The PDK used here is ASAP7 with modified .lib files: the timing, capacitance and power values were changed, while the .lef, .gds and wire RC files are unchanged. All results below are for the modified .lib, and differ from what the original PDK gives.

File: src/rtl/next_pc_gen.sv
// Next-PC generator: selects the next fetch PC, tags delay slots and tracks unresolved branches in order.
// Optional static prediction of J/JAL and backward conditional branches is enabled by `STATIC_PREDICT_EN.
module next_pc_gen #(
    parameter int                    DATA_WIDTH      = 32,
    parameter int                    BRANCH_ID_BIT   = 6,
    parameter int                    MAX_OUTSTANDING = 4,
    parameter logic [DATA_WIDTH-1:0] EXC_ENTRY       = 32'hBFC00380
) (
    input  logic                     clk,
    input  logic                     rst_n,
    input  logic [DATA_WIDTH-1:0]    instr_i,
    input  logic [DATA_WIDTH-1:0]    pc_i,
    input  logic                     inst_valid_i,
    input  logic                     nextu_ready_i,
    output logic                     stall_o,
    input  logic                     br_valid_i,
    input  logic                     br_exception_i,
    input  logic                     br_taken_i,
    input  logic [DATA_WIDTH-1:0]    br_target_i,
    output logic                     br_ready_o,
    output logic                     redirect_o,
    output logic [DATA_WIDTH-1:0]    next_pc_o,
    output logic                     isdelayslot_o,
    output logic [BRANCH_ID_BIT-1:0] branch_id_o
);

    localparam int CW = $clog2(MAX_OUTSTANDING + 1);

    typedef enum logic {S_NORM, S_DSLOT} state_t;

    typedef struct packed {
        logic                  pred;
        logic [DATA_WIDTH-1:0] pc8;
        logic [DATA_WIDTH-1:0] tgt;
    } entry_t;

    state_t                   state_q, state_d;
    logic [BRANCH_ID_BIT-1:0] id_q;
    logic [CW-1:0]            count_q;
    logic [CW-1:0]            wr_idx;
    entry_t                   q [MAX_OUTSTANDING];
    entry_t                   head, tail, new_entry;

    logic [5:0]               opcode, funct;
    logic [4:0]               rt;
    logic                     is_cond, is_jump, is_jreg, is_branch;
    logic                     new_pred;
    logic [DATA_WIDTH-1:0]    pc4, pc8, imm_ext, pred_tgt;
    logic                     fire, pop, push, mispredict, redirect;

    // MIPS32 branch/jump decode
    assign opcode = instr_i[31:26];
    assign rt     = instr_i[20:16];
    assign funct  = instr_i[5:0];

    always_comb begin
        is_cond = 1'b0;
        is_jump = 1'b0;
        is_jreg = 1'b0;
        case (opcode)
            6'b000100, 6'b000101, 6'b000110, 6'b000111: is_cond = 1'b1;
            6'b000001: is_cond = (rt == 5'b00000) | (rt == 5'b00001) |
                                 (rt == 5'b10000) | (rt == 5'b10001);
            6'b000010, 6'b000011: is_jump = 1'b1;
            6'b000000: is_jreg = (funct == 6'b001000) | (funct == 6'b001001);
            default: ;
        endcase
    end

    // A branch sitting in a delay slot is not a branch for tracking purposes
    assign is_branch = (state_q == S_NORM) & (is_cond | is_jump | is_jreg);

    assign pc4      = pc_i + DATA_WIDTH'(4);
    assign pc8      = pc_i + DATA_WIDTH'(8);
    assign imm_ext  = {{(DATA_WIDTH-18){instr_i[15]}}, instr_i[15:0], 2'b00};
    assign pred_tgt = is_jump ? {pc4[DATA_WIDTH-1:28], instr_i[25:0], 2'b00} : pc4 + imm_ext;

`ifdef STATIC_PREDICT_EN
    assign new_pred = is_jump | (is_cond & instr_i[15]);
`else
    assign new_pred = 1'b0;
`endif

    assign new_entry = '{pred: new_pred, pc8: pc8, tgt: pred_tgt};

    assign head = q[0];

    // The branch owning the current delay slot is the youngest queued entry
    always_comb begin
        tail = q[0];
        for (int i = 1; i < MAX_OUTSTANDING; i++) begin
            if (count_q == CW'(i + 1)) tail = q[i];
        end
    end

    // Resolution is held off while the oldest branch still owes its delay slot
    assign pop = br_valid_i & (count_q != '0) & ~((state_q == S_DSLOT) & (count_q == CW'(1)));

    assign mispredict = br_exception_i
                      | (br_taken_i & (~head.pred | (br_target_i != head.tgt)))
                      | (~br_taken_i & head.pred);
    assign redirect   = pop & mispredict;

    assign stall_o = is_branch & inst_valid_i & (count_q == CW'(MAX_OUTSTANDING)) & ~pop;
    assign fire    = inst_valid_i & nextu_ready_i & ~stall_o;
    assign push    = fire & is_branch & ~redirect;
    assign wr_idx  = pop ? count_q - CW'(1) : count_q;

    always_comb begin
        next_pc_o = pc4;
        if (redirect) begin
            if (br_exception_i)  next_pc_o = EXC_ENTRY;
            else if (br_taken_i) next_pc_o = br_target_i;
            else                 next_pc_o = head.pc8;
        end else if ((state_q == S_DSLOT) & fire & tail.pred) begin
            next_pc_o = tail.tgt;
        end
    end

    always_comb begin
        state_d = state_q;
        case (state_q)
            S_NORM:  if (push) state_d = S_DSLOT;
            S_DSLOT: if (fire) state_d = S_NORM;
        endcase
        if (redirect) state_d = S_NORM;
    end

    always_ff @(posedge clk or negedge rst_n) begin
        if (!rst_n) begin
            state_q <= S_NORM;
            id_q    <= '0;
        end else begin
            state_q <= state_d;
            if ((state_q == S_DSLOT) & fire) id_q <= id_q + 1'b1;
        end
    end

    // Shift queue: entry 0 is always the oldest unresolved branch
    always_ff @(posedge clk or negedge rst_n) begin
        if (!rst_n) begin
            count_q <= '0;
            for (int i = 0; i < MAX_OUTSTANDING; i++) q[i] <= '0;
        end else if (redirect) begin
            count_q <= '0;
        end else begin
            if (pop) begin
                for (int i = 0; i < MAX_OUTSTANDING - 1; i++) q[i] <= q[i+1];
            end
            if (push) begin
                for (int i = 0; i < MAX_OUTSTANDING; i++) begin
                    if (wr_idx == CW'(i)) q[i] <= new_entry;
                end
            end
            count_q <= count_q + CW'(push) - CW'(pop);
        end
    end

    assign br_ready_o    = pop;
    assign redirect_o    = redirect;
    assign isdelayslot_o = (state_q == S_DSLOT);
    assign branch_id_o   = isdelayslot_o ? id_q : '0;

endmodule
File: config.mk
export PLATFORM = asap7
export DESIGN_NAME = next_pc_gen
export DESIGN_NICKNAME = d
export VERILOG_FILES = /design/src/rtl/next_pc_gen.sv
export SDC_FILE = /design/constraint.sdc
export NUM_CORES = 1
export LEC_CHECK = 0
export BC_NLDM_LIB_FILES = /design/modified/asap7sc7p5t_AO_RVT_FF_nldm_211120.lib /design/modified/asap7sc7p5t_INVBUF_RVT_FF_nldm_220122.lib /design/modified/asap7sc7p5t_OA_RVT_FF_nldm_211120.lib /design/modified/asap7sc7p5t_SIMPLE_RVT_FF_nldm_211120.lib /design/modified/asap7sc7p5t_SEQ_RVT_FF_nldm_220123.lib
export BUFFER_PORTS_ARGS = -buffer_cell BUFx2_ASAP7_75t_R
export CORE_MARGIN = 2
export CORE_UTILIZATION = 67
export CORNER = BC
export DETAILED_ROUTE_END_ITERATION = 10
export PLACE_DENSITY = 0.89
export SLEW_MARGIN = 20
export SYNTH_ARGS = -nofsm -noshare
export SYNTH_HDL_FRONTEND = slang
export SYNTH_SLANG_ARGS = --single-unit
File: constraint.sdc
# times in ps, capacitances in fF
create_clock -name clk -period 1105 [get_ports clk]
set_input_delay 110.5 -clock clk [delete_from_list [all_inputs] [get_ports clk]]
set_output_delay 110.5 -clock clk [all_outputs]
set_load 2 [all_outputs]
File: asap7_excerpts/config.mk
# Excerpt of asap7/config.mk
# A value set with ?= is a default, which the design's own settings replace.
export DONT_USE_CELLS          = *x1p*_ASAP7* *xp*_ASAP7*
export DONT_USE_CELLS          += SDF* ICG*
export MIN_ROUTING_LAYER       ?= M2
export MIN_CLK_ROUTING_LAYER   ?= M4
export MAX_ROUTING_LAYER       ?= M7
File: asap7_excerpts/tech.lef
# Excerpt of asap7/lef/asap7_tech_1x_201209.lef
LAYER M1
  TYPE ROUTING ;
  DIRECTION VERTICAL ;
  PITCH 0.036 ;
  WIDTH 0.018 ;
END M1
LAYER M2
  TYPE ROUTING ;
  DIRECTION HORIZONTAL ;
  WIDTH 0.018 ;
  PITCH 0.045 0.036 ;
END M2
LAYER M3
  TYPE ROUTING ;
  DIRECTION VERTICAL ;
  PITCH 0.036 ;
  WIDTH 0.018 ;
END M3
LAYER M4
  TYPE ROUTING ;
  DIRECTION HORIZONTAL ;
  PITCH 0.048 ;
  WIDTH 0.024 ;
END M4
LAYER M5
  TYPE ROUTING ;
  DIRECTION VERTICAL ;
  PITCH 0.048 ;
  WIDTH 0.024 ;
END M5
LAYER M6
  TYPE ROUTING ;
  DIRECTION HORIZONTAL ;
  PITCH 0.064 ;
  WIDTH 0.032 ;
END M6
LAYER M7
  TYPE ROUTING ;
  DIRECTION VERTICAL ;
  PITCH 0.064 ;
  WIDTH 0.032 ;
  TYPE ROUTING ;
  DIRECTION VERTICAL ;
END M7
# Excerpt of asap7/lef/asap7sc7p5t_28_R_1x_220121a.lef
SITE asap7sc7p5t
  CLASS CORE ;
  SIZE 0.054 BY 0.270 ;
END asap7sc7p5t
File: asap7_excerpts/setRC.tcl
# Excerpt of asap7/setRC.tcl
# kohm/um and fF/um, for estimates until the routed wires are extracted.
set_layer_rc -layer M2 -resistance 4.62311E-02 -capacitance 1.84542E-01
set_layer_rc -layer M3 -resistance 3.63251E-02 -capacitance 1.53955E-01
set_layer_rc -layer M4 -resistance 2.03083E-02 -capacitance 1.89434E-01
set_layer_rc -layer M5 -resistance 1.93005E-02 -capacitance 1.71593E-01
set_layer_rc -layer M6 -resistance 1.18619E-02 -capacitance 1.76146E-01
set_layer_rc -layer M7 -resistance 1.25311E-02 -capacitance 1.47030E-01
set_wire_rc -signal -resistance 3.23151E-02 -capacitance 1.73323E-01
set_wire_rc -clock -resistance 5.13971E-02 -capacitance 1.44549E-01
File: asap7_excerpts/modified/cells.lib
/* modified .lib (not the original values) */
/* Excerpt of the modified library that the flow read. Cells: for some kinds of gate, the type with
   the most total area after synthesis of the first run. It also covers part of the worst setup path
   after synthesis of the first run. Some of that path's arcs have their delay table, with only the
   index points near the path's slews and loads. Where several tables fit an arc's edges, the
   slowest sets its delay; tables that set no delay on this path are left out. The other tables are
   samples, cut to their first index points. All files have the units and conditions of the first.
   Other cells, attributes and tables are omitted. */
/* /design/modified/asap7sc7p5t_AO_RVT_FF_nldm_211120.lib (modified) */
library (asap7sc7p5t_AO_RVT_FF_nldm_211120) {
  delay_model : table_lookup;
  capacitive_load_unit (1,ff);
  leakage_power_unit : "1pW";
  time_unit : "1ps";
  voltage_unit : "1V";
  input_threshold_pct_fall : 50;
  input_threshold_pct_rise : 50;
  nom_voltage : 0.77;
  output_threshold_pct_fall : 50;
  output_threshold_pct_rise : 50;
  slew_lower_threshold_pct_fall : 10;
  slew_lower_threshold_pct_rise : 10;
  slew_upper_threshold_pct_fall : 90;
  slew_upper_threshold_pct_rise : 90;
  lu_table_template (delay_template_7x7_x1) {
    variable_1 : input_net_transition;
    variable_2 : total_output_net_capacitance;
  }
  power_lut_template (power_template_7x7_x1) {
    variable_1 : input_transition_time;
    variable_2 : total_output_net_capacitance;
  }
  cell (AO21x1_ASAP7_75t_R) {
    area : 0.08748;
    leakage_power () {
      value : 90.2166;
    }
    pin (Y) {
      direction : output;
      function : "(A1 * A2) + (B)";
      max_capacitance : 46.08;
      internal_power () {
        related_pin : "B";
        when : "(!A1 * !A2)";
        rise_power (power_template_7x7_x1) {
          index_1 ("5, 10, 20");
          index_2 ("0.72, 1.44");
          values ( \
            "0.103387, 0.108251", \
            "0.0984231, 0.102425", \
            "0.0955164, 0.0991443" \
          );
        }
      }
    }
    pin (A1) {
      direction : input;
      capacitance : 0.688209;
    }
    pin (A2) {
      direction : input;
      capacitance : 0.703932;
    }
    pin (B) {
      direction : input;
      capacitance : 0.704254;
    }
  }
  cell (AOI21x1_ASAP7_75t_R) {
    area : 0.11664;
    pin (Y) {
      direction : output;
      function : "(!A1 * !B) + (!A2 * !B)";
      max_capacitance : 23.04;
      timing () {
        related_pin : "A1";
        timing_sense : negative_unate;
        timing_type : combinational;
        cell_fall (delay_template_7x7_x1) {
          index_1 ("10, 20, 40, 80");
          index_2 ("5.76, 11.52, 23.04");
          values ( \
            "28.9575, 47.4045, 84.2429", \
            "33.8385, 52.2931, 89.2491", \
            "43.1184, 62.3651, 99.3858", \
            "55.0541, 80.0667, 119.573" \
          );
        }
      }
    }
    pin (A1) {
      direction : input;
      capacitance : 1.37617;
    }
    pin (A2) {
      direction : input;
      capacitance : 1.20964;
    }
    pin (B) {
      direction : input;
      capacitance : 1.3782;
    }
  }
}
/* /design/modified/asap7sc7p5t_INVBUF_RVT_FF_nldm_220122.lib (modified) */
library (asap7sc7p5t_INVBUF_RVT_FF_nldm_211120) {
  lu_table_template (delay_template_7x7_x1) {
    variable_1 : input_net_transition;
    variable_2 : total_output_net_capacitance;
  }
  cell (BUFx2_ASAP7_75t_R) {
    area : 0.0729;
    leakage_power () {
      value : 124.379;
    }
    pin (Y) {
      direction : output;
      function : "A";
      max_capacitance : 92.16;
      timing () {
        related_pin : "A";
        timing_sense : positive_unate;
        timing_type : combinational;
        cell_rise (delay_template_7x7_x1) {
          index_1 ("5, 10, 20, 40");
          index_2 ("5.76, 11.52");
          values ( \
            "21.9415, 30.7879", \
            "23.6955, 32.5403", \
            "26.7825, 35.626", \
            "31.1114, 40.0393" \
          );
        }
      }
    }
    pin (A) {
      direction : input;
      capacitance : 0.715532;
    }
  }
  cell (INVx1_ASAP7_75t_R) {
    area : 0.04374;
    leakage_power () {
      value : 33.9208;
    }
    pin (Y) {
      direction : output;
      function : "!A";
      max_capacitance : 46.08;
      timing () {
        related_pin : "A";
        timing_sense : negative_unate;
        timing_type : combinational;
        cell_fall (delay_template_7x7_x1) {
          index_1 ("20, 40, 80");
          index_2 ("2.88, 5.76, 11.52, 23.04");
          values ( \
            "21.2512, 31.4488, 50.9644, 90.333", \
            "27.6676, 40.3299, 60.5422, 99.8583", \
            "35.5511, 52.7278, 78.4918, 118.573" \
          );
        }
      }
    }
    pin (A) {
      direction : input;
      capacitance : 0.827296;
    }
  }
}
/* /design/modified/asap7sc7p5t_OA_RVT_FF_nldm_211120.lib (modified) */
library (asap7sc7p5t_OA_RVT_FF_nldm_211120) {
  lu_table_template (delay_template_7x7_x1) {
    variable_1 : input_net_transition;
    variable_2 : total_output_net_capacitance;
  }
  power_lut_template (power_template_7x7_x1) {
    variable_1 : input_transition_time;
    variable_2 : total_output_net_capacitance;
  }
  cell (OA211x2_ASAP7_75t_R) {
    area : 0.11664;
    leakage_power () {
      value : 187.878;
    }
    pin (Y) {
      direction : output;
      function : "(A1 * B * C) + (A2 * B * C)";
      max_capacitance : 92.16;
      internal_power () {
        related_pin : "C";
        when : "(!A1 * A2 * B)";
        rise_power (power_template_7x7_x1) {
          index_1 ("5, 10");
          index_2 ("1.44, 2.88");
          values ( \
            "0.174147, 0.1787", \
            "0.172532, 0.176931" \
          );
        }
      }
    }
    pin (A1) {
      direction : input;
      capacitance : 0.665634;
    }
    pin (A2) {
      direction : input;
      capacitance : 0.701615;
    }
    pin (B) {
      direction : input;
      capacitance : 0.537531;
    }
    pin (C) {
      direction : input;
      capacitance : 0.550131;
    }
  }
  cell (OAI21x1_ASAP7_75t_R) {
    area : 0.11664;
    pin (Y) {
      direction : output;
      function : "(!A1 * !A2) + (!B)";
      max_capacitance : 46.08;
      timing () {
        related_pin : "A2";
        timing_sense : negative_unate;
        timing_type : combinational;
        cell_rise (delay_template_7x7_x1) {
          index_1 ("20, 40");
          index_2 ("0.72, 1.44");
          values ( \
            "12.7468, 15.3574", \
            "15.9235, 19.1114" \
          );
        }
      }
    }
    pin (A1) {
      direction : input;
      capacitance : 1.52423;
    }
    pin (A2) {
      direction : input;
      capacitance : 1.32707;
    }
    pin (B) {
      direction : input;
      capacitance : 1.69603;
    }
  }
}
/* /design/modified/asap7sc7p5t_SIMPLE_RVT_FF_nldm_211120.lib (modified) */
library (asap7sc7p5t_SIMPLE_RVT_FF_nldm_250407) {
  lu_table_template (delay_template_7x7) {
    variable_1 : input_net_transition;
    variable_2 : total_output_net_capacitance;
  }
  cell (AND2x2_ASAP7_75t_R) {
    area : 0.08748;
    cell_leakage_power : 83.1644;
    leakage_power () {
      value : 83.1644;
    }
    pin (Y) {
      direction : output;
      function : "(A * B)";
      max_capacitance : 92.16;
    }
    pin (A) {
      direction : input;
      capacitance : 0.644701;
    }
    pin (B) {
      direction : input;
      capacitance : 0.657793;
    }
  }
  cell (AND3x1_ASAP7_75t_R) {
    area : 0.08748;
    pin (Y) {
      direction : output;
      function : "(A * B * C)";
      max_capacitance : 46.08;
      timing () {
        related_pin : "C";
        timing_sense : positive_unate;
        timing_type : combinational;
        cell_fall (delay_template_7x7) {
          index_1 ("40, 80");
          index_2 ("0.72, 1.44, 2.88");
          values ( \
            "29.8136, 32.8757, 38.283", \
            "38.0369, 41.2894, 46.8201" \
          );
        }
      }
    }
    pin (A) {
      direction : input;
      capacitance : 0.744787;
    }
    pin (B) {
      direction : input;
      capacitance : 0.69819;
    }
    pin (C) {
      direction : input;
      capacitance : 0.735775;
    }
  }
  cell (FAx1_ASAP7_75t_R) {
    area : 0.20412;
    pin (CON) {
      direction : output;
      function : "(!A * !B) + (!A * !CI) + (!B * !CI)";
      max_capacitance : 46.08;
      timing () {
        related_pin : "B";
        timing_sense : negative_unate;
        timing_type : combinational;
        when : "(A * !CI)";
        cell_fall (delay_template_7x7) {
          index_1 ("40, 80");
          index_2 ("1.44, 2.88, 5.76");
          values ( \
            "21.6495, 27.6757, 38.0892", \
            "27.3444, 35.2152, 48.1547" \
          );
        }
      }
    }
    pin (SN) {
      direction : output;
      function : "(A * B * !CI) + (A * !B * CI) + (!A * B * CI) + (!A * !B * !CI)";
      max_capacitance : 46.08;
    }
    pin (A) {
      direction : input;
      capacitance : 2.32934;
    }
    pin (B) {
      direction : input;
      capacitance : 2.55586;
    }
    pin (CI) {
      direction : input;
      capacitance : 1.88247;
    }
  }
  cell (MAJx2_ASAP7_75t_R) {
    area : 0.13122;
    cell_leakage_power : 189.308;
    leakage_power () {
      value : 189.308;
    }
    pin (Y) {
      direction : output;
      function : "(A * B) + (A * C) + (B * C)";
      max_capacitance : 92.16;
    }
    pin (A) {
      direction : input;
      capacitance : 0.752501;
    }
    pin (B) {
      direction : input;
      capacitance : 1.4258;
    }
    pin (C) {
      direction : input;
      capacitance : 1.22785;
    }
  }
  cell (NAND2x1_ASAP7_75t_R) {
    area : 0.08748;
    cell_leakage_power : 110.264;
    leakage_power () {
      value : 110.264;
    }
    pin (Y) {
      direction : output;
      function : "(!A) + (!B)";
      max_capacitance : 46.08;
      timing () {
        related_pin : "A";
        timing_sense : negative_unate;
        timing_type : combinational;
        cell_rise (delay_template_7x7) {
          index_1 ("40, 80, 160");
          index_2 ("1.44, 2.88");
          values ( \
            "31.9033, 40.5539", \
            "43.4675, 54.8611", \
            "60.7783, 75.7782" \
          );
        }
      }
    }
    pin (A) {
      direction : input;
      capacitance : 1.26241;
    }
    pin (B) {
      direction : input;
      capacitance : 1.26424;
    }
  }
  cell (NOR2x1_ASAP7_75t_R) {
    area : 0.08748;
    cell_leakage_power : 40.8269;
    leakage_power () {
      value : 40.8269;
    }
    pin (Y) {
      direction : output;
      function : "(!A * !B)";
      max_capacitance : 46.08;
      timing () {
        related_pin : "A";
        timing_sense : negative_unate;
        timing_type : combinational;
        cell_rise (delay_template_7x7) {
          index_1 ("5, 10, 20");
          index_2 ("0.72, 1.44, 2.88");
          values ( \
            "7.61952, 9.74092, 13.8901", \
            "8.98815, 11.1773, 15.3472", \
            "10.7514, 13.3614, 17.9949" \
          );
        }
      }
    }
    pin (A) {
      direction : input;
      capacitance : 1.1657;
    }
    pin (B) {
      direction : input;
      capacitance : 1.18148;
    }
  }
  cell (OR3x1_ASAP7_75t_R) {
    area : 0.08748;
    cell_leakage_power : 115.763;
    leakage_power () {
      value : 115.763;
    }
    pin (Y) {
      direction : output;
      function : "(A) + (B) + (C)";
      max_capacitance : 46.08;
      timing () {
        related_pin : "C";
        timing_sense : positive_unate;
        timing_type : combinational;
        cell_fall (delay_template_7x7) {
          index_1 ("5, 10, 20, 40");
          index_2 ("0.72, 1.44, 2.88");
          values ( \
            "16.9834, 19.1911, 22.8541", \
            "17.744, 19.9508, 23.6128", \
            "19.2083, 21.405, 25.0687", \
            "21.4022, 23.6714, 27.441" \
          );
        }
      }
    }
    pin (A) {
      direction : input;
      capacitance : 0.810582;
    }
    pin (B) {
      direction : input;
      capacitance : 0.760352;
    }
    pin (C) {
      direction : input;
      capacitance : 0.801372;
    }
  }
  cell (TIEHIx1_ASAP7_75t_R) {
    area : 0.04374;
    cell_leakage_power : 0.812955;
    leakage_power () {
      value : 0.812955;
    }
    pin (H) {
      direction : output;
      function : "1";
    }
  }
  cell (XNOR2x2_ASAP7_75t_R) {
    area : 0.16038;
    cell_leakage_power : 197.587;
    leakage_power () {
      value : 197.587;
    }
    pin (Y) {
      direction : output;
      function : "(A * B) + (!A * !B)";
      max_capacitance : 92.16;
      timing () {
        related_pin : "A";
        timing_sense : non_unate;
        timing_type : combinational;
        cell_rise (delay_template_7x7) {
          index_1 ("5, 10");
          index_2 ("1.44, 2.88");
          values ( \
            "20.5279, 22.7727", \
            "21.6718, 23.9219" \
          );
        }
      }
    }
    pin (A) {
      direction : input;
      capacitance : 1.11471;
    }
    pin (B) {
      direction : input;
      capacitance : 1.04477;
    }
  }
}
/* /design/modified/asap7sc7p5t_SEQ_RVT_FF_nldm_220123.lib (modified) */
library (asap7sc7p5t_SEQ_RVT_FF_nldm_220123) {
  lu_table_template (delay_template_7x7) {
    variable_1 : input_net_transition;
    variable_2 : total_output_net_capacitance;
  }
  power_lut_template (passive_power_template_7x1) {
    variable_1 : input_transition_time;
  }
  cell (DFFASRHQNx1_ASAP7_75t_R) {
    area : 0.37908;
    leakage_power () {
      value : 200.205;
    }
    pin (QN) {
      direction : output;
      function : "IQN";
      max_capacitance : 46.08;
      timing () {
        related_pin : "CLK";
        timing_sense : non_unate;
        timing_type : rising_edge;
        cell_rise (delay_template_7x7) {
          index_1 ("5, 10, 20");
          index_2 ("0.72, 1.44, 2.88");
          values ( \
            "36.205, 39.6663, 45.3793", \
            "37.6898, 41.161, 46.8767", \
            "40.3435, 43.815, 49.5303" \
          );
        }
      }
    }
    pin (CLK) {
      direction : input;
      capacitance : 0.548436;
      internal_power () {
        when : "(!D * !RESETN * !SETN * !QN)";
        rise_power (passive_power_template_7x1) {
          index_1 ("5, 10, 20");
          values ( \
            "0.27429, 0.270321, 0.266477" \
          );
        }
      }
    }
    pin (D) {
      direction : input;
      capacitance : 0.679538;
    }
    pin (RESETN) {
      direction : input;
      capacitance : 0.875171;
    }
    pin (SETN) {
      direction : input;
      capacitance : 1.26926;
    }
    ff (IQN,IQNN) {
      clear : "!SETN";
      clocked_on : "CLK";
      next_state : "!D";
      preset : "!RESETN";
    }
  }
}
(results with the modified .lib)
; Use of the excerpt's cells after synthesis of the first run
[synth_cell_usage]
columns = cell, n, area_um2
row1 = DFFASRHQNx1, 269, 101.973
row2 = AO21x1, 261, 22.832
row3 = OA211x2, 190, 22.162
row4 = NAND2x1, 220, 19.246
row5 = XNOR2x2, 106, 17.000
row6 = BUFx2, 162, 11.810
row7 = INVx1, 230, 10.060
row8 = AND2x2, 90, 7.873
row9 = NOR2x1, 82, 7.173
row10 = OR3x1, 77, 6.736
row11 = AND3x1, 64, 5.599
row12 = AOI21x1, 29, 3.383
row13 = OAI21x1, 21, 2.449
row14 = MAJx2, 11, 1.443
row15 = FAx1, 2, 0.408
row16 = TIEHIx1, 1, 0.044
row17 = other types (31), 493, 56.731
row18 = all cells, 2308, 296.922

; Worst setup path after synthesis of the first run, arc by arc
; No wires, ideal clock.
[synth_path_start]
path_type = in2reg
input_arrival_ps = 110.5
[synth_path_arcs]
columns = cell, arc, edge_in_out, in_slew_ps, fanout, load_cap_fF, arc_delay_ps, t_out_ps
row1 = BUFx2, A to Y, rise to rise, 0.0, 10, 8.04, 23.7, 134.2
row2 = BUFx2, A to Y, rise to rise, 30.4, 10, 7.48, 31.7, 165.9
row3 = INVx1, A to Y, rise to fall, 29.0, 6, 6.37, 37.5, 203.4
row4 = NAND2x1, A to Y, fall to rise, 52.9, 1, 2.55, 43.0, 246.4
row5 = FAx1, B to CON, rise to fall, 49.1, 5, 3.94, 33.4, 279.8
row6 = AND3x1, C to Y, fall to fall, 45.2, 1, 0.80, 31.2, 311.0
row7 = OR3x1, C to Y, fall to fall, 11.3, 1, 0.69, 17.8, 328.9
row8 = AND4x1, B to Y, fall to fall, 7.8, 2, 1.88, 22.3, 351.1
row9 = OA21x2, B to Y, fall to fall, 17.6, 3, 3.30, 23.1, 374.2
row10 = OA21x2, A2 to Y, fall to fall, 15.3, 3, 2.74, 26.5, 400.7
row11 = OA211x2, A2 to Y, fall to fall, 13.7, 2, 1.52, 29.8, 430.5
row12 = OR3x1, B to Y, fall to fall, 13.8, 5, 5.17, 29.1, 459.6
row13 = OAI21x1, A2 to Y, fall to rise, 25.5, 1, 1.36, 16.1, 475.6
row14 = AOI21x1, A1 to Y, rise to fall, 20.5, 8, 8.70, 43.5, 519.2
row15 = NAND3x1, C to Y, fall to rise, 70.5, 1, 0.70, 44.6, 563.7
row16 = AND4x1, B to Y, rise to rise, 43.5, 1, 0.68, 39.6, 603.3
[synth_capture]
arrival_time_ps = 603.3
t_required_ps = 1089.8
setup_slack_ps = 486.6

(results with the modified .lib)
==> impl_metrics.env, run 1 <==
export IMPL_max_slew_margin_pct=26.1
export IMPL_r2r_start="count_q[0]"
export IMPL_drt_iter0_drc=1075
export IMPL_fin_nets=2708
export IMPL_wl_m3_mm=3.92
export IMPL_cts_sinks=269
export IMPL_detail_route_wirelength_mm=8.32
export IMPL_grt_pass1_wl_mm=12.3
export IMPL_start_util_pct=68.2
export IMPL_synth_seq_cells=269
export IMPL_maxCapViolCount=0
export IMPL_die_area_um2=628
export IMPL_drive_above_1_share_pct=33.6
export IMPL_core_area_um2=436
export IMPL_min_period_ps=857
export IMPL_fin_crit_sh_pct=77.6
export IMPL_cp_end_kind="output port"
export IMPL_cts_tree="built"
export IMPL_root_buffer="BUFx4"
export IMPL_place_ws_ps=282
export IMPL_htreeDepth=1
export IMPL_area_growth_pct=8.18
export IMPL_fp_dieW_um=25.1
export IMPL_timing_final_hold_violations=0
export IMPL_synthTopCellsByArea="DFFASRHQNx1 34%, AO21x1 7.7%, OA211x2 7.5%"
export IMPL_worst_pin_slew_ps=237
export IMPL_critical_path_required_ps=995
export IMPL_m2_length_mm=2.27
export IMPL_io_pins=145
export IMPL_cts_resized=0
export IMPL_setup_tns_ps=0
export IMPL_critPathLaunch="count_q[0]"
export IMPL_clkLatencyLatePin_ps=96
export IMPL_numCtsBuffers=27
export IMPL_status="complete, no violations"
export IMPL_max_freq_ghz=1.17
export IMPL_drc_errors=0
export IMPL_grt_max_degree=126
export IMPL_die_h_um=25.1
export IMPL_drv_slew=0
export IMPL_grt_setup_unrepaired="false"
export IMPL_wl_m4_mm=1.81
export IMPL_cts_hold_buf=0
export IMPL_layout_cells_most_common_list="269 x DFFASRHQNx1, 269 x TIEHIx1, 259 x AO21x1"
export IMPL_final_area_um2=321
export IMPL_gp_congestion=0.665
export IMPL_ys_seq_area_share_pct=34.3
export IMPL_setup_ws_ps=248
export IMPL_synth_area_leader_cell="DFFASRHQNx1"
export IMPL_portBuffers=144
export IMPL_drtAntennaViolNets=0
export IMPL_drt_first_pass_iters=5
export IMPL_postSynthAreaPerCell_um2=0.129
export IMPL_routed_via_count=24600
export IMPL_final_util_pct=73.7
export IMPL_viasPerCell=8.88
export IMPL_yosysTopAreaCellShare_pct=34.3
export IMPL_critPathMaxFanout=79
export IMPL_postPlaceCellArea_um2=313
export IMPL_synthCells=2308
export IMPL_avgRoutedWirePerCell_um=3.00
export IMPL_cts_setup_buffers=0
export IMPL_clock_skew_ps=7.72
export IMPL_irDropWorstVdd_v=0.00275
export IMPL_setup_viol=0
export IMPL_p_leak_nw=229
export IMPL_synth_cell_type_count=47
export IMPL_rows=77
export IMPL_grt_overflow_total=0
export IMPL_grt_use_total_pct=15.3
export IMPL_setup_worst_path_class="flip-flop to output port"
export IMPL_hold_path_class="input port to asynchronous set/reset pin"
export IMPL_clkTransAtPathRegs_ps=17
export IMPL_async_flop_share_pct=100
export IMPL_synth_flop_cell="DFFASRHQNx1"
export IMPL_power_density_nw_per_um2=5440
export IMPL_startpoint_type="flip-flop"
export IMPL_insertedDiodeCount=0
export IMPL_arrival_ps=747
export IMPL_netlist_area_um2=297
export IMPL_grt_pass1_vias=21400
export IMPL_dpl_hpwl_mm=5.89
export IMPL_clockBufferDepth=3
export IMPL_yosysWarnings=1
==> per-layer routing <==
layer / part of all wire [%] / up-vias / GRT usage (%)
M1: - / 8372 / -
M2: 27 / 13000 / 35.1
M3: 47 / 3018 / 30.4
M4: 22 / 266 / 6.40
M5: 3.5 / 20 / 3.19
M6: 0.14 / 2 / 0
M7: 0.048 / - / 0.0812
==> registers in the layout (all words and copies together), names as in the netlist <==
name           cells
isdelayslot_o      1
q                194
head              65
id_q               6
count_q            3
==> worst max-delay path, cell delays in order (launching register included) <==
cell and delay [ps]:
DFFASRHQNx1 73, INVx2 92, AO21x1 60, NAND2x1 75
INVx2 58, NAND2x2 45, BUFx3 80, INVx2 22
BUFx3 52, AO21x1 49, BUFx2 20
==> report_power, final <==
| part | leakage (nW) | internal (mW) | switching [mW] |
|---|---|---|---|
| combinational | 188 | 0.375 | 0.467 |
| sequential | 33.5 | 0.506 | 0.160 |
| clock | 8.08 | 0.0969 | 0.142 |
| total | 229 | 0.978 | 0.769 |
==> through the flow <==
step	cells	power [mW]	hold slack, ps
3_5_place_dp	2725	1.49	41.9
6_report	2774	1.75	12.0
5_1_grt	2774	1.79	10.7
3_3_place_gp	2725	1.47	41.6
4_1_cts	2771	1.72	40.2
2_1_floorplan	2576	1.36	40.4
==> cell families (layout without fill, tap and decap cells) <==
kind of cell    Yosys count  after routing  share of synthesized area [%]
compound gates          765            765                           27.4
simple gates            725            725                           22.8
buf+inv                 405            449                           7.81
flops                   269            269                           34.3
xor+xnor                130            130                           7.03
fa+ha+maj                13             13                          0.624
other cells               1            269                         0.0147
==> path summary, 6_finish.rpt <==
kind | to | slack (ps) | cells after the start
max in group asynchronous | q[100] | 907 | 3
min reg2reg | q[152] | 43 | 1
min in group clk | q[152] | 43 | 1
max reg2reg | q[184] | 268 | 10
min | id_q[5] | 12 | 1
max | next_pc_o[1] | 248 | 10
==> cell type report <==
type                       instances  area [um2]
inverter                         232        10.2
timing repair buffer             171        14.2
fill                            2180         114
multi-input combinational       1633         172
sequential                       269         102
clock inverter                     2       0.146
tap                              154        4.49
clock buffer                      44        6.63
tie                              269        11.8
==> synthesized netlist by cell type, drive strengths merged (4+ instances only) <==
| cell | number |
|---|---|
| AO221 | 7 |
| OA21 | 134 |
| NOR3 | 7 |
| AOI21 | 29 |
| OAI21 | 21 |
| AOI22 | 4 |
| AO32 | 45 |
| XOR2 | 23 |
| MAJ | 11 |
| NOR2 | 82 |
| NAND3 | 10 |
| AND2 | 92 |
| OR4 | 22 |
| AO22 | 45 |
| OAI22 | 9 |
| INV | 232 |
| OA211 | 190 |
| AO21 | 272 |
| XNOR2 | 107 |
| NAND2 | 224 |
| OR5 | 10 |
| AND3 | 67 |
| AOI211 | 6 |
| AND4 | 49 |
| DFFASRHQN | 269 |
| OR3 | 77 |
| BUF | 173 |
| OR2 | 68 |
| AND5 | 17 |
Note: power is estimated with default switching activity, not from simulation.
==> run 2: changes to the inputs <==
--- a/config.mk
+++ b/config.mk
@@ -5,13 +5,14 @@
 export SDC_FILE = /design/constraint.sdc
 export NUM_CORES = 1
 export LEC_CHECK = 0
+export ABC_AREA = 1
 export BC_NLDM_LIB_FILES = /design/modified/asap7sc7p5t_AO_RVT_FF_nldm_211120.lib /design/modified/asap7sc7p5t_INVBUF_RVT_FF_nldm_220122.lib /design/modified/asap7sc7p5t_OA_RVT_FF_nldm_211120.lib /design/modified/asap7sc7p5t_SIMPLE_RVT_FF_nldm_211120.lib /design/modified/asap7sc7p5t_SEQ_RVT_FF_nldm_220123.lib
 export BUFFER_PORTS_ARGS = -buffer_cell BUFx2_ASAP7_75t_R
 export CORE_MARGIN = 2
-export CORE_UTILIZATION = 67
+export CORE_UTILIZATION = 62
 export CORNER = BC
 export DETAILED_ROUTE_END_ITERATION = 10
-export PLACE_DENSITY = 0.89
+export PLACE_DENSITY = 0.83
 export SLEW_MARGIN = 20
 export SYNTH_ARGS = -nofsm -noshare
 export SYNTH_HDL_FRONTEND = slang
==> constraint.sdc (replaced) <==
# times in ps, capacitances in fF
create_clock -name clk -period 816 [get_ports clk]
set_input_delay 81.6 -clock clk [delete_from_list [all_inputs] [get_ports clk]]
set_output_delay 81.6 -clock clk [all_outputs]
set_load 2 [all_outputs]
(results with the modified .lib)
==> impl_metrics.env, run 2 <==
export IMPL_clkTransAtPathRegs_ps=18
export IMPL_die_h_um=26.1
export IMPL_layout_cells_most_common_list="332 x NOR2x1, 282 x AO21x1, 269 x DFFASRHQNx1, 269 x TIEHIx1, 253 x INVx1"
export IMPL_drt_first_pass_iters=4
export IMPL_numCtsBuffers=14
export IMPL_gp_congestion=0.675
export IMPL_yosysTopAreaCellShare_pct=33.7
export IMPL_htreeDepth=1
export IMPL_max_freq_ghz=1.31
export IMPL_core_area_um2=482
export IMPL_yosysWarnings=1
export IMPL_fillers=2486
export IMPL_grt_use_total_pct=13.9
export IMPL_fin_crit_sh_pct=93.2
export IMPL_grt_overflow_total=0
export IMPL_drc_errors=0
export IMPL_yosysMostFrequentCell="NOR2x1"
export IMPL_dpl_hpwl_mm=6.08
export IMPL_routed_via_count=23200
export IMPL_synth_flop_cell="DFFASRHQNx1"
export IMPL_grt_pass1_vias=20200
export IMPL_mostFrequentLayoutCell="NOR2x1"
export IMPL_netlist_area_um2=302
export IMPL_drtAntennaViolNets=0
export IMPL_synthTopCellsByArea="DFFASRHQNx1 34%, NOR2x1 9.7%, AO21x1 8.2%"
export IMPL_reg2reg_to="head[45]"
export IMPL_detail_route_wirelength_mm=8.16
export IMPL_drive_above_1_share_pct=28.8
export IMPL_worst_pin_slew_ps=292
export IMPL_cts_setup_buffers=0
export IMPL_setup_tns_ps=0
export IMPL_p_total_mw=2.29
export IMPL_viasPerCell=8.14
export IMPL_avgRoutedWirePerCell_um=2.86
export IMPL_async_flop_share_pct=100
export IMPL_p_leak_nw=230
export IMPL_top_layer="M7"
export IMPL_synth_cell_type_count=48
export IMPL_dpl_cell_count=2828
export IMPL_setup_worst_path_class="flip-flop to output port"
export IMPL_power_density_nw_per_um2=7010
export IMPL_min_period_ps=761
export IMPL_ys_seq_area_share_pct=33.7
export IMPL_start_util_pct=62.8
export IMPL_irDropWorstVdd_v=0.00454
export IMPL_portBuffers=144
export IMPL_rows=81
export IMPL_cp_end_kind="output port"
export IMPL_largest_reg_flops=194
export IMPL_cts_resized=0
export IMPL_insertedDiodeCount=0
export IMPL_status="complete, no violations"
export IMPL_startpoint_type="flip-flop"
export IMPL_arrival_ps=679
export IMPL_regMostFlops="q"
export IMPL_r2r_start="isdelayslot_o"
export IMPL_setup_viol=0
export IMPL_synth_seq_cells=269
export IMPL_io_pins=145
export IMPL_synth_area_leader_cell="DFFASRHQNx1"
export IMPL_fp_dieW_um=26.1
export IMPL_timing_final_hold_violations=0
export IMPL_grt_pass1_wl_mm=11.9
export IMPL_critical_path_required_ps=734
export IMPL_die_area_um2=680
export IMPL_area_growth_pct=8.10
export IMPL_root_buffer="BUFx8"
export IMPL_r2r_setup_slack_ps=126
export IMPL_hold_path_class="input port to asynchronous set/reset pin"
export IMPL_m2_length_mm=2.45
export IMPL_fin_nets=2790
export IMPL_instances_no_fill=2855
export IMPL_max_slew_margin_pct=8.73
export IMPL_wl_m4_mm=1.51
export IMPL_grt_max_degree=122
export IMPL_postSynthAreaPerCell_um2=0.127
export IMPL_cts_hold_buf=0
export IMPL_cts_sinks=269
export IMPL_clkLatencyLatePin_ps=79
export IMPL_wl_m3_mm=3.84
export IMPL_drv_slew=0
export IMPL_drt_iter0_drc=701
export IMPL_clock_skew_ps=8.52
export IMPL_grt_setup_unrepaired="false"
export IMPL_clockBufferDepth=3
export IMPL_cts_tree="built"
export IMPL_synthCells=2374
export IMPL_r2r_cells=12
export IMPL_critPathMaxFanout=36
export IMPL_maxCapViolCount=0
export IMPL_yosys_top_cells_count="334 x NOR2x1, 283 x AO21x1, 269 x DFFASRHQNx1"
## run 2: changes by cell type in the layout (fill, tap and decap cells not counted), sizes merged, moves of 52 or more
cell and delta:
NAND2 -57, OA211 -139, OR3 -64, OAI21 +140, XNOR2 -67, AND3 -52, XOR2 +85, NOR2 +263
## run 2: how the worst max path moves through the flow
| stage | from | slack (ps) | cells past startpoint | to |
|---|---|---|---|---|
| floorplan | count_q[2] | 335 | 12 | next_pc_o[23] |
| global placement | isdelayslot_o | 150 | 13 | head[3] |
| detailed placement | isdelayslot_o | 141 | 13 | head[3] |
| CTS | count_q[2] | 72 | 13 | next_pc_o[27] |
| global route | count_q[2] | 44 | 13 | next_pc_o[10] |
| finish | count_q[2] | 55 | 13 | next_pc_o[15] |
## run 2: critical path, cell delays in order, from the launching register on
cell,delay (ps)
DFFASRHQNx1,58
INVx2,35
NOR2x2,50
INVx1,79
BUFx3,38
NOR2x1,15
AO221x1,45
OAI21x1,21
NOR2x2,66
INVx6,70
NOR2x1,19
AO21x1,31
AO21x1,29
BUFx2,21
## run 2: routing by layer
layer | vias up | global-route usage, %
M7 | - | 0.173
M6 | 2 | 0.00889
M5 | 8 | 3.27
M4 | 231 | 5.79
M3 | 2301 | 27.8
M2 | 12500 | 31.3
M1 | 8185 | -
## run 2: per-stage QoR
stage | utilization (%) | worst slack, ps | hold slack [ps] | area [um2]
floorplan | - | 335 | 40.5 | 314
global placement | 66.5 | 150 | 41.8 | 320
detailed placement | 66.5 | 141 | 42.4 | 320
CTS | 67.7 | 71.7 | 28.8 | 326
global route | 67.8 | 44.0 | 20.6 | 327
finish | 67.8 | 55.5 | 19.2 | 327
## run 2: area by class of cell
class                           count  area (um2)  area share [%]
Timing Repair Buffer              171        13.7            4.21
Multi-Input combinational cell   1686         176            54.0
Tie cell                          269        11.8            3.60
Tap cell                          162        4.72            1.45
Sequential cell                   269         102            31.2
Clock inverter                      4       0.627           0.192
Clock buffer                       20        5.21            1.59
Inverter                          274        12.5            3.81
## run 2: cell families (layout without fill, tap and decap cells)
group | count (synthesis) | count (layout) | share of synthesized area [%]
xor+xnor | 148 | 148 | 7.85
compound gates | 753 | 753 | 26.5
fa+ha+maj | 8 | 8 | 0.395
simple gates | 777 | 777 | 23.6
flops | 269 | 269 | 33.7
other cells | 1 | 269 | 0.0145
buf+inv | 418 | 469 | 7.99
## run 2: where the power goes
part | total, mW | internal, mW | switching [mW]
combinational | 1.16 | 0.444 | 0.712
clock | 0.317 | 0.117 | 0.200
sequential | 0.818 | 0.628 | 0.191
